**config.mk**
```make
export PLATFORM = asap7
export DESIGN_NAME = wb_arbiter_rr
export DESIGN_NICKNAME = d
export VERILOG_FILES = /design/src/rtl/wb_arbiter_rr.sv
export SDC_FILE = /design/constraint.sdc
export NUM_CORES = 1
export LEC_CHECK = 0
export BUFFER_PORTS_ARGS = -buffer_cell BUFx2_ASAP7_75t_R
export CAP_MARGIN = 10
export CORE_UTILIZATION = 55
export CORNER = BC
export CTS_BUF_LIST = BUFx2_ASAP7_75t_R BUFx4_ASAP7_75t_R BUFx8_ASAP7_75t_R
export DETAILED_ROUTE_END_ITERATION = 8
export HOLD_SLACK_MARGIN = 12.0
export PLACE_DENSITY_LB_ADDON = 0.12
export SLEW_MARGIN = 20
export SYNTH_ARGS = -nofsm -noshare
export SYNTH_HDL_FRONTEND = slang
export SYNTH_SLANG_ARGS = --single-unit
```
**constraint.sdc**
```tcl
# times in ps, capacitances in fF
create_clock -name i_clk -period 780 [get_ports i_clk]
set_input_delay 156 -clock i_clk [delete_from_list [all_inputs] [get_ports i_clk]]
set_output_delay 156 -clock i_clk [all_outputs]
set_load 1 [all_outputs]
```
**src/rtl/wb_arbiter_rr.sv**
```systemverilog
// Writeback arbiter: fixed-latency results pass straight to the write ports, variable-latency
// results are buffered per channel and drained round-robin. Macro WB_ARB_PERF_EN adds perf counters.
package wb_arbiter_rr_pkg;
    typedef struct packed {
        logic        valid;
        logic        wren;
        logic [4:0]  rd;
        logic [31:0] data;
    } pipe_t;
endpackage

module wb_arbiter_rr
    import wb_arbiter_rr_pkg::*;
#(
    parameter int NUM_FIX      = 2,
    parameter int NUM_VAR      = 3,
    parameter int NUM_WB       = 1,
    parameter int BUF_DEPTH    = 2,
    parameter int STARVE_LIMIT = 8
) (
    input  logic               i_clk,
    input  logic               i_rst,
    input  pipe_t              i_fix_pkg [NUM_FIX],
    input  pipe_t              i_var_pkg [NUM_VAR],
    output logic [NUM_VAR-1:0] o_var_ready,
    output pipe_t              o_wb_pkg [NUM_WB],
    output logic               o_stall,
    output logic               o_conflict
`ifdef WB_ARB_PERF_EN
    ,
    output logic [31:0]        o_perf_stall_cnt,
    output logic [31:0]        o_perf_starve_cnt
`endif
);
    localparam int AW = $clog2(BUF_DEPTH);
    localparam int CW = $clog2(BUF_DEPTH) + 1;
    localparam int RW = (NUM_VAR > 1) ? $clog2(NUM_VAR) : 1;
    localparam int SW = $clog2(STARVE_LIMIT + 1);

    pipe_t               r_mem [NUM_VAR][BUF_DEPTH];
    logic [AW-1:0]       r_wr_ptr [NUM_VAR];
    logic [AW-1:0]       r_rd_ptr [NUM_VAR];
    logic [CW-1:0]       r_cnt [NUM_VAR];
    logic [RW-1:0]       r_rr_ptr;
    logic [SW-1:0]       r_starve;
    logic                r_conflict;

    pipe_t               w_head [NUM_VAR];
    pipe_t               w_wb [NUM_WB];
    logic [NUM_VAR-1:0]  w_empty;
    logic [NUM_VAR-1:0]  w_full;
    logic [NUM_VAR-1:0]  w_req;
    logic [NUM_VAR-1:0]  w_push;
    logic [NUM_VAR-1:0]  w_pop;
    logic                w_fix_over;
    logic                w_var_grant;
    logic [RW-1:0]       w_next_rr;
    logic                w_any_pending;
    logic                w_fifo_high;
    logic                w_starve_hit;

    // Handshake: a variable channel transfers on a clock edge where valid&wren and o_var_ready
    // are both high; a refused request is held stable by the producer until accepted.
    always_comb begin
        w_any_pending = 1'b0;
        w_fifo_high   = 1'b0;
        for (int c = 0; c < NUM_VAR; c++) begin
            w_head[c]  = r_mem[c][r_rd_ptr[c]];
            w_empty[c] = (r_cnt[c] == '0);
            w_full[c]  = (r_cnt[c] == CW'(BUF_DEPTH));
            w_req[c]   = i_var_pkg[c].valid & i_var_pkg[c].wren;
            if (!w_empty[c]) w_any_pending = 1'b1;
            if (r_cnt[c] >= CW'(BUF_DEPTH - 1)) w_fifo_high = 1'b1;
        end
    end

    assign o_var_ready  = ~w_full & {NUM_VAR{~i_rst}};
    assign w_push       = w_req & o_var_ready;
    assign w_starve_hit = (r_starve == SW'(STARVE_LIMIT));
    assign o_stall      = w_starve_hit | w_fifo_high;
    assign o_conflict   = r_conflict;
    assign o_wb_pkg     = w_wb;

    // Port allocation: fixed requests first in channel order, then FIFO heads from r_rr_ptr.
    always_comb begin
        int n_used;
        int ch;
        w_wb        = '{default: '0};
        w_pop       = '0;
        w_fix_over  = 1'b0;
        w_var_grant = 1'b0;
        w_next_rr   = r_rr_ptr;
        n_used      = 0;
        ch          = 0;
        for (int f = 0; f < NUM_FIX; f++) begin
            if (i_fix_pkg[f].valid && i_fix_pkg[f].wren) begin
                if (n_used < NUM_WB) begin
                    for (int p = 0; p < NUM_WB; p++)
                        if (p == n_used) w_wb[p] = i_fix_pkg[f];
                    n_used = n_used + 1;
                end else begin
                    w_fix_over = 1'b1;
                end
            end
        end
        for (int k = 0; k < NUM_VAR; k++) begin
            ch = (int'(r_rr_ptr) + k) % NUM_VAR;
            for (int c = 0; c < NUM_VAR; c++) begin
                if (c == ch && !w_empty[c] && n_used < NUM_WB) begin
                    for (int p = 0; p < NUM_WB; p++)
                        if (p == n_used) w_wb[p] = w_head[c];
                    n_used      = n_used + 1;
                    w_pop[c]    = 1'b1;
                    w_var_grant = 1'b1;
                    w_next_rr   = RW'((c + 1) % NUM_VAR);
                end
            end
        end
        // Nothing leaves the arbiter while reset is held.
        if (i_rst) begin
            w_wb        = '{default: '0};
            w_pop       = '0;
            w_fix_over  = 1'b0;
            w_var_grant = 1'b0;
            w_next_rr   = r_rr_ptr;
        end
    end

    always_ff @(posedge i_clk) begin
        if (i_rst) begin
            for (int c = 0; c < NUM_VAR; c++) begin
                r_wr_ptr[c] <= '0;
                r_rd_ptr[c] <= '0;
                r_cnt[c]    <= '0;
            end
            r_rr_ptr   <= '0;
            r_starve   <= '0;
            r_conflict <= 1'b0;
        end else begin
            for (int c = 0; c < NUM_VAR; c++) begin
                if (w_push[c]) begin
                    r_mem[c][r_wr_ptr[c]] <= i_var_pkg[c];
                    r_wr_ptr[c]           <= r_wr_ptr[c] + 1'b1;
                end
                if (w_pop[c]) r_rd_ptr[c] <= r_rd_ptr[c] + 1'b1;
                case ({w_push[c], w_pop[c]})
                    2'b10:   r_cnt[c] <= r_cnt[c] + 1'b1;
                    2'b01:   r_cnt[c] <= r_cnt[c] - 1'b1;
                    default: r_cnt[c] <= r_cnt[c];
                endcase
            end
            r_rr_ptr <= w_next_rr;
            if (!w_any_pending || w_var_grant) begin
                r_starve <= '0;
            end else if (!w_starve_hit) begin
                r_starve <= r_starve + 1'b1;
            end
            if (w_fix_over) r_conflict <= 1'b1;
        end
    end

`ifdef WB_ARB_PERF_EN
    logic [31:0] r_perf_stall_cnt;
    logic [31:0] r_perf_starve_cnt;
    logic        r_starve_prev;

    always_ff @(posedge i_clk) begin
        if (i_rst) begin
            r_perf_stall_cnt  <= '0;
            r_perf_starve_cnt <= '0;
            r_starve_prev     <= 1'b0;
        end else begin
            r_starve_prev <= w_starve_hit;
            if (o_stall) r_perf_stall_cnt <= r_perf_stall_cnt + 32'd1;
            if (w_starve_hit && !r_starve_prev) r_perf_starve_cnt <= r_perf_starve_cnt + 32'd1;
        end
    end

    assign o_perf_stall_cnt  = r_perf_stall_cnt;
    assign o_perf_starve_cnt = r_perf_starve_cnt;
`endif

endmodule

```
==> key figures, run 1 <==
Outcome
  • Outcome: finished clean

Timing
  • Tcrit/Tclk final: 77.1%
  • Clock Skew: 6.25 ps
  • Max_slew headroom: 27.0%
  • Worst-Margin Slew: 233 ps
  • Fmax: 1660 MHz
  • Final Hold Viols: 0
  • Final Max Tran Viols: 0
  • RSZ-0062 raised after global routing: no
  • Min cycle time layout: 601 ps
  • Setup-failing EPs final: 0
  • Final setup TNS: 0 ps

Cells and area
  • Share of cells above drive strength 1: 29.4%
  • Most frequent cells in the layout: 325 x AO21x1, 253 x BUFx2, 251 x DFFHQNx1
  • Final core utilization: 62.7%
  • Multi-input logic area: 94.8 um2
  • Synthesis-to-layout area growth: 11.5%
  • Diode count: 0
  • FF+latch area: 73.8 um2
  • Fill cell count: 1814
  • Most common cell after layout, fill and taps aside: AO21x1
  • Final #Nets: 1789

Yosys
  • Ys Warns: 2
  • Synthesized cell area: 181 um2
  • Synth Register Bits: 253
  • Post-Syn Instances: 1423
  • Seq/Total Area, Yosys: 40.7%
  • Area leader, netlist: DFFHQNx1
  • Syn nets: 1620
  • Cell variety after synth: 45
  • Post-synth top area share: 40.7%
  • Area contributors post-synth: DFFHQNx1 41%, AO21x1 16%, NOR2x1 11%, NAND2x1 3.9%, BUFx2 3.4%
  • Mean Syn Cell Area: 0.127 um2

Die
  • Row Count: 66
  • Die W: 20.2 um
  • Initial Utilization: 56.2%
  • Die Span Y: 20.2 um
  • Die area: 406 um2
  • IO Count: 241
  • Core area: 322 um2

Routing
  • DR iter-0 viols: 422
  • Routed wire length: 4650 um
  • Post-DRT Antenna Nets: 0
  • TritonRoute pass-1 iters: 4
  • Drt wl/cell: 2.67 um
  • DR vias: 13900
  • Avg Vias per Cell: 7.95
  • DRC: 0

Clock network
  • CTS sink cnt: 253
  • Root buffer cell: BUFx4
  • Worst skew pair latency: 74 ps
  • Clk slew on worst S/H paths: 12 ps
  • Worst-case clock buffer depth: 3
  • H-tree Lvls: 1
  • CTS tree: built
  • Post-CTS Hold Fix Bufs: 0
  • Resize count post-CTS: 0
  • CTS Buf Count: 29
  • Setup bufs post-CTS: 0

Worst setup path
  • CP Max Fanout: 40
  • Worst r2r dst: r_mem[0][31]
  • Crit-path slowest cell: OAI21x1
  • Worst endpoint data arrival time: 445 ps
  • R2R setup slack: 442 ps
  • Max incr delay on CP: 75 ps
  • Crit. End Element: primary output
  • Crit Reg-Reg Startpoint: r_cnt[0][0]
  • Startpoint types: primary input
  • CP Data Required Time: 624 ps
  • Worst r2r path cells: 8
  • CP Class: primary input to primary output
  • Critical-path cell list: BUFx2 > AO222x2 > OR5x1 > OAI21x1 > OA211x2 > OR4x1 > AO32x1 > BUFx2
  • CP dominant cell by count: BUFx2

Placed design
  • Buffers on Ports: 240
  • DP HPWL: 3420 um
  • Routability congestion estimate: 0.636

Power
  • Maximum vdd ir drop: 0.00258 V
  • Leak: 0.121 uW
  • PwrDens: 11600 nW/um2

Min path
  • Hold Path Depth: 1
  • Hold Path Class: flop to flop
  • Hold Crit Start: r_mem[0][155]
  • Min-Delay Endpoint: r_mem[0][155]

Global routing
  • Aggregate global routing overflow: 0
  • First-pass GRT wire length: 6850 um
  • Largest net degree at the start of global routing: 75
  • GRT Util Overall: 13.3%
  • Number of global-route vias before repair: 12400

Flow run
  • Max cap viols: 0
-- worst max-delay path: cells and delay by family --
family	cells	cell delay (ps)
buf+inv	2	38
compound gates	4	193
simple gates	2	54
-- worst max path at each step --
stage	depth (start not counted)	start	slack (ps)	to
after global routing	8	i_fix_pkg[76]	173	o_wb_pkg[20]
final	8	i_fix_pkg[76]	179	o_wb_pkg[20]
after CTS	8	i_fix_pkg[76]	183	o_wb_pkg[20]
after detailed placement	8	i_fix_pkg[76]	185	o_wb_pkg[20]
after floorplan	7	i_fix_pkg[38]	306	o_wb_pkg[19]
after global placement	8	i_fix_pkg[76]	188	o_wb_pkg[20]
-- area by class of cell --
class | instances | share of cell area (%)
inverter | 82 | 1.79
tap | 132 | 1.90
clock inverter | 2 | 0.0722
multi-input combinational | 974 | 46.9
sequential | 253 | 36.5
clock buffer | 48 | 3.39
timing repair buffer | 252 | 9.41
-- per-layer routing --
layer | vias up | GRT usage [%] | wire length (um) | part of all wire [%]
M5 | 2 | 5.75 | 343 | 7.4
M4 | 250 | 4.98 | 642 | 14
M1 | 5259 | - | - | -
M3 | 1083 | 23.9 | 1960 | 42
M2 | 7262 | 31.2 | 1700 | 37
M7 | - | 0 | 0 | 0
M6 | 0 | 0 | 0 | 0
-- cells by family after synthesis --
kind of cell	after synthesis	share of synthesized area (%)
AOI/OAI and AO/OA	486	27.8
adders and majority gates	1	0.0724
xor gates and xnor gates	10	0.885
and+or+nand+nor	477	23.5
DFF	253	40.7
buffers and inverters	196	7.05
-- through the flow --
step           cells  power (uW)  hold WS [ps]  setup slack (ps)  cell area [um2]
3_3_place_gp    1691        1950          33.1               188              194
3_5_place_dp    1691        1960          32.9               185              194
6_report        1743        2340          34.0               179              202
5_1_grt         1743        2410          35.4               173              202
4_1_cts         1741        2330          34.0               183              201
2_1_floorplan   1423        1800          32.1               306              181
-- sequential cells by signal (all words and copies together), names as in the netlist --
signal,flops
r_rd_ptr,3
r_wr_ptr,3
r_rr_ptr,2
r_mem,234
o_conflict,1
r_starve,4
r_cnt,6
-- cells in the mapped netlist, drive strengths merged --
library cell  count
AND2             59
AND3             68
AND4              8
AND5              1
AO21            326
AO22              3
AO221             2
AO222            25
AO31              1
AO32             40
AO33              1
AOI21             3
AOI211            3
AOI22             4
AOI221            7
BUF             114
DFFHQN          253
INV              82
MAJ               1
NAND2            80
NAND3             3
NOR2            230
OA21             31
OA211            13
OA22              6
OA31              6
OA33              1
OAI21             8
OAI22             6
OR2               6
OR3              12
OR4               8
OR5               2
XNOR2             8
XOR2              2
-- where the power goes --
part           switching [uW]  internal, uW
Combinational             454           509
Sequential                147           848
Clock                     171           216
Total                     771          1570
Note: power is estimated with default switching activity, not from simulation.
==> run 2, diff against run 1 <==
--- a/config.mk
+++ b/config.mk
@@ -5,6 +5,7 @@
 export SDC_FILE = /design/constraint.sdc
 export NUM_CORES = 1
 export LEC_CHECK = 0
+export ABC_AREA = 1
 export BUFFER_PORTS_ARGS = -buffer_cell BUFx2_ASAP7_75t_R
 export CAP_MARGIN = 10
 export CORE_UTILIZATION = 55
==> constraint.sdc (replaced) <==
# times in ps, capacitances in fF
create_clock -name i_clk -period 590 [get_ports i_clk]
set_input_delay 118 -clock i_clk [delete_from_list [all_inputs] [get_ports i_clk]]
set_output_delay 118 -clock i_clk [all_outputs]
set_load 1 [all_outputs]
==> run 2 against run 1 <==
- first-iteration DRC count is 21% lower
- combinational power rose by 82%
- clock power is 33% higher
- synthesized area is 8.0% higher
- non-clock buffer count is 5 higher
==> key figures, run 2 <==
Yosys
  • Mean Syn Cell Area: 0.123 um2
  • Cell variety after synth: 38
  • Area contributors post-synth: DFFHQNx1 38%, AO21x1 13%, NAND2x1 8.2%, OA21x2 7.8%, NOR2x1 5.9%
  • Syn nets: 1788
  • Synthesized cell area: 196 um2
  • Ys Warns: 2
  • Synth async-reset ratio: 0%
  • Post-Syn Instances: 1591
  • Area leader, netlist: DFFHQNx1
  • Seq/Total Area, Yosys: 37.7%
  • Synth Register Bits: 253
  • Count leader, synth: AO21x1
  • Post-synth top cells: 287 x AO21x1, 253 x DFFHQNx1, 183 x NAND2x1, 149 x OA21x2, 133 x NOR2x1
  • Synth Flop Type: DFFHQNx1
  • Post-synth top area share: 37.7%

Clock network
  • Worst-case clock buffer depth: 3
  • Setup bufs post-CTS: 0
  • Post-CTS Hold Fix Bufs: 0
  • Clk slew on worst S/H paths: 14 ps
  • CTS sink cnt: 253
  • CTS tree: built
  • Resize count post-CTS: 0
  • CTS Buf Count: 29
  • Root buffer cell: BUFx4
  • H-tree Lvls: 1
  • Worst skew pair latency: 77 ps

Cells and area
  • Diode count: 0
  • Max reg flops: 234
  • Most frequent cells in the layout: 287 x AO21x1, 253 x BUFx2, 251 x DFFHQNx1
  • FF+latch area: 73.8 um2
  • Synthesis-to-layout area growth: 11.5%
  • Share of cells above drive strength 1: 31.6%
  • Final #Nets: 1967
  • Multi-input logic area: 108 um2
  • Fill cell count: 1985
  • Most common cell after layout, fill and taps aside: AO21x1

Die
  • Initial Utilization: 55.9%
  • Die area: 435 um2
  • Core area: 350 um2
  • Die Span Y: 20.9 um
  • Row Count: 69
  • IO Count: 241
  • Die W: 20.9 um

Timing
  • Final Max Tran Viols: 0
  • Clock Skew: 5.57 ps
  • Max_slew headroom: 47.9%
  • Fmax: 1850 MHz
  • Min cycle time layout: 540 ps
  • Setup-failing EPs final: 0
  • Final Hold Viols: 0
  • Worst-Margin Slew: 167 ps
  • Final setup TNS: 0 ps
  • Tcrit/Tclk final: 91.6%
  • RSZ-0062 raised after global routing: no

Routing
  • DR vias: 14800
  • DRC: 0
  • TritonRoute pass-1 iters: 4
  • Drt wl/cell: 2.61 um
  • Avg Vias per Cell: 7.66
  • DR iter-0 viols: 332
  • Routed wire length: 5030 um
  • Post-DRT Antenna Nets: 0

Worst setup path
  • Crit. End Element: primary output
  • Crit path to: o_wb_pkg[1]
  • R2R setup slack: 253 ps
  • Worst r2r path cells: 7
  • Worst r2r dst: r_mem[0][209]
  • Crit Reg-Reg Startpoint: r_cnt[2][1]
  • CP Launch Point: r_cnt[0][1]
  • CP Data Required Time: 472 ps
  • Startpoint types: flop
  • CP Max Fanout: 26
  • Worst endpoint data arrival time: 422 ps
  • CP Class: flop to primary output

Placed design
  • DP HPWL: 3780 um
  • Buffers on Ports: 240
  • Routability congestion estimate: 0.593

Outcome
  • Outcome: finished clean

Global routing
  • First-pass GRT wire length: 7440 um
  • GRT Util Overall: 13.7%
  • Aggregate global routing overflow: 0
  • Number of global-route vias before repair: 13300
  • Largest net degree at the start of global routing: 75

Min path
  • Hold Path Class: flop to flop

Power
  • Leak: 0.134 uW
  • Maximum vdd ir drop: 0.00372 V
  • PwrDens: 16700 nW/um2
  • Overall Power: 3640 uW

Flow run
  • Max cap viols: 0
run 2: cell count changes in the layout (fill, tap and decap cells not counted), sizes merged, moves of 40 or more:
cell   delta
OA21    +118
NAND2   +112
NOR2     -91
AOI21    +70
INV      +45
AND3     +40
run 2: metrics by stage:
stage	worst slack, ps	util (%)	area (um2)	hold slack (ps)	instances
after floorplan	170	-	196	32.1	1591
after global placement	73.4	60.2	211	33.1	1875
after detailed placement	68.7	60.2	211	33.0	1875
after CTS	62.6	62.1	218	33.6	1926
after global routing	41.0	62.3	218	34.4	1928
final	49.7	62.3	218	33.7	1928
run 2: report_power, final:
group	switching [uW]	internal, uW
Combinational	915	831
Clock	234	280
Sequential	201	1180
run 2: cell families after synthesis:
family | after synthesis | share of synthesized area, %
AOI/OAI and AO/OA | 573 | 29.9
xor gates and xnor gates | 8 | 0.656
buffers and inverters | 234 | 7.13
DFF | 253 | 37.7
and+or+nand+nor | 523 | 24.6
run 2: how the worst min path moves through the flow:
stage                        from            end  cells after the start
detailed placement  r_mem[0][155]  r_mem[0][155]                      1
finish              r_mem[0][193]  r_mem[0][193]                      1
CTS                 r_mem[0][193]  r_mem[0][193]                      1
floorplan           r_mem[0][154]  r_mem[0][154]                      1
global route        r_mem[0][193]  r_mem[0][193]                      1
global placement    r_mem[0][155]  r_mem[0][155]                      1
run 2: critical path: stages (launching register included):
cell and delay [ps]:
DFFHQNx1 52, NAND2x2 25, NOR2x2 21, NOR3x2 18, NOR3x2 25, NAND2x2 48, INVx5 32, NOR2x2 23
INVx4 18, NAND2x1 16, OAI21x1 10, OA21x2 20, BUFx2 14
run 2: layout make-up:
type	count	share of cell area [%]
repair buffers	257	8.97
well taps	138	1.84
clock inverters	4	0.120
flip-flops and latches	253	33.8
clock buffers	47	3.06
inverters	125	2.61
multi-input cells	1104	49.6
run 2: layer usage:
metal	global-route usage, %	wire length (um)
M4	3.95	575
M6	0	0
M2	31.7	1860
M3	28.0	2420
M5	2.87	173
M7	0	0
==> run 3, diff against run 2 <==
--- a/config.mk
+++ b/config.mk
@@ -6,9 +6,12 @@
 export NUM_CORES = 1
 export LEC_CHECK = 0
 export ABC_AREA = 1
+export ABC_CLOCK_PERIOD_IN_PS = 516
 export BUFFER_PORTS_ARGS = -buffer_cell BUFx2_ASAP7_75t_R
 export CAP_MARGIN = 10
-export CORE_UTILIZATION = 55
+export CELL_PAD_IN_SITES_DETAIL_PLACEMENT = 1
+export CELL_PAD_IN_SITES_GLOBAL_PLACEMENT = 1
+export CORE_UTILIZATION = 46
 export CORNER = BC
 export CTS_BUF_LIST = BUFx2_ASAP7_75t_R BUFx4_ASAP7_75t_R BUFx8_ASAP7_75t_R
 export DETAILED_ROUTE_END_ITERATION = 8
==> constraint.sdc (replaced) <==
# times in ps, capacitances in fF
create_clock -name i_clk -period 516 [get_ports i_clk]
set_input_delay 103.2 -clock i_clk [delete_from_list [all_inputs] [get_ports i_clk]]
set_output_delay 103.2 -clock i_clk [all_outputs]
set_load 1 [all_outputs]
==> run 3 against run 2 <==
- non-clock buffer count is 3 higher
- largest cell class unchanged
- critical path depth is 1 lower
- routed wire length is 16% higher
- critical path type unchanged
- design area is 0.63% higher
- critical endpoint is now o_wb_pkg[17]
==> key figures, run 3 (synthesis results as in run 2) <==
Outcome
  • Outcome: finished clean

Die
  • Die Span Y: 22.6 um
  • Row Count: 76
  • IO Count: 241
  • Initial Utilization: 46.4%
  • Die area: 512 um2
  • Core area: 422 um2
  • Die W: 22.6 um

Min path
  • Min-Delay Endpoint: r_mem[0][154]
  • Hold Path Depth: 1
  • Hold Crit Start: r_mem[0][154]
  • Hold Path Class: flop to flop

Cells and area
  • Final core utilization: 52.0%
  • Share of cells above drive strength 1: 31.7%
  • Most frequent cells in the layout: 287 x AO21x1, 252 x BUFx2, 251 x DFFHQNx1
  • Most common cell after layout, fill and taps aside: AO21x1
  • Max reg flops: 234
  • Diode count: 0
  • Final #Nets: 1971
  • Non-filler instance count after layout: 1946
  • Synthesis-to-layout area growth: 12.2%
  • Post-route cell area: 220 um2

Worst setup path
  • Worst r2r dst: r_mem[0][210]
  • Worst endpoint data arrival time: 379 ps
  • R2R setup slack: 151 ps
  • Critical-path cell list: NAND2x2 > INVx2 > NOR2x1 > NAND2x2 > INVx1 > NOR2x2 > NAND2x2 > BUFx3 > AOI221x1 > AOI21x1 > BUFx2
  • Crit Reg-Reg Startpoint: r_cnt[2][1]
  • CP Max Fanout: 28
  • Worst r2r path cells: 7
  • Max incr delay on CP: 52 ps
  • Startpoint types: flop
  • CP dominant cell by count: NAND2x2
  • Crit-path slowest cell: DFFHQNx1
  • Crit. End Element: primary output
  • CP Class: flop to primary output
  • CP Data Required Time: 413 ps

Timing
  • Worst-Margin Slew: 201 ps
  • Max_slew headroom: 37.1%
  • Setup-failing EPs final: 0
  • Final setup TNS: 0 ps
  • Final Max Tran Viols: 0
  • Setup WS post-layout: 33.7 ps
  • Min cycle time layout: 482 ps
  • Fmax: 2070 MHz
  • Clock Skew: 5.63 ps
  • Tcrit/Tclk final: 93.5%
  • Final Hold Viols: 0
  • RSZ-0062 raised after global routing: no

Power
  • Pint: 2670 uW
  • PwrDens: 19300 nW/um2
  • Leak: 0.135 uW
  • Power share of the combinational group: 47.7%
  • Power share of the clock group: 15.0%
  • Switching Fraction: 37.0%
  • Maximum vdd ir drop: 0.00423 V
  • P_sw: 1570 uW
  • Sequential power share: 37.3%

Clock network
  • Clk slew on worst S/H paths: 13 ps
  • Root buffer cell: BUFx4
  • H-tree Lvls: 1
  • CTS Buf Count: 30
  • CTS sink cnt: 253
  • Worst-case clock buffer depth: 3
  • Worst skew pair latency: 77 ps
  • Post-CTS Hold Fix Bufs: 0
  • Setup bufs post-CTS: 0
  • CTS tree: built
  • Resize count post-CTS: 0

Routing
  • DRC: 0
  • Routed wire length: 5830 um
  • TritonRoute pass-1 iters: 4
  • Post-DRT Antenna Nets: 0
  • DR iter-0 viols: 289
  • DR vias: 15300
  • Avg Vias per Cell: 7.87
  • Drt wl/cell: 3.00 um

Placed design
  • Cell Area, Placed: 211 um2
  • Placed insts: 1892
  • Routability congestion estimate: 0.600
  • Setup WS pre-CTS: 50.2 ps
  • Buffers on Ports: 240
  • DP HPWL: 4390 um

Global routing
  • Aggregate global routing overflow: 0
  • GRT Util Overall: 13.5%
  • Largest net degree at the start of global routing: 73
  • First-pass GRT wire length: 8420 um
  • Number of global-route vias before repair: 14200

Flow run
  • Max cap viols: 0
[run 3: area by class of cell]
type,count,area [um2]
fillers,3043,203
flip-flops and latches,253,73.8
repair buffers,260,19.8
inverters,125,5.70
multi-input cells,1104,108
clock buffers,52,7.65
well taps,152,4.43
[run 3: per-layer routing]
metal | vias up | routed length (um) | GRT usage, % | part of all wire [%]
M1 | 5691 | - | - | -
M2 | 8493 | 2190 | 30.4 | 38
M3 | 919 | 2850 | 28.1 | 49
M4 | 206 | 583 | 3.74 | 10
M5 | 0 | 206 | 3.03 | 3.5
M6 | 0 | 0 | 0 | 0
M7 | - | 0 | 0 | 0
[run 3: stage by stage]
| step | power, uW | hold slack (ps) |
|---|---|---|
| detailed placement | 3620 | 33.0 |
| floorplan | 3270 | 32.1 |
| global route | 4370 | 33.8 |
| CTS | 4240 | 33.6 |
| global placement | 3600 | 33.0 |
| finish | 4240 | 33.7 |
[run 3: worst max path at each step]
stage / start / to / slack [ps] / depth (start not counted)
2_1_floorplan: i_fix_pkg[37] / o_wb_pkg[23] / 126 / 12
3_3_place_gp: i_fix_pkg[76] / o_wb_pkg[25] / 52 / 11
3_5_place_dp: i_fix_pkg[76] / o_wb_pkg[25] / 50 / 11
4_1_cts: r_cnt[0][1] / o_wb_pkg[17] / 34 / 11
5_1_grt: r_cnt[0][1] / o_wb_pkg[12] / 16 / 11
6_report: r_cnt[0][1] / o_wb_pkg[17] / 34 / 11
[run 3: power by group through the flow]
stage | Clock (uW) | Combinational (uW) | Sequential [uW]
3_3_place_gp | 0 | 2000 | 1600
5_1_grt | 666 | 2100 | 1600
4_1_cts | 640 | 2020 | 1580
2_1_floorplan | 0 | 1700 | 1570
3_5_place_dp | 0 | 2010 | 1610
6_report | 636 | 2020 | 1580
[run 3: critical path: cells and delay by family, from the launching register on]
| family | cells | cell delay, ps |
|---|---|---|
| flip-flops | 1 | 52 |
| AND/OR/NAND/NOR | 5 | 92 |
| AO/OA/AOI/OAI | 2 | 51 |
| buffers and inverters | 4 | 93 |
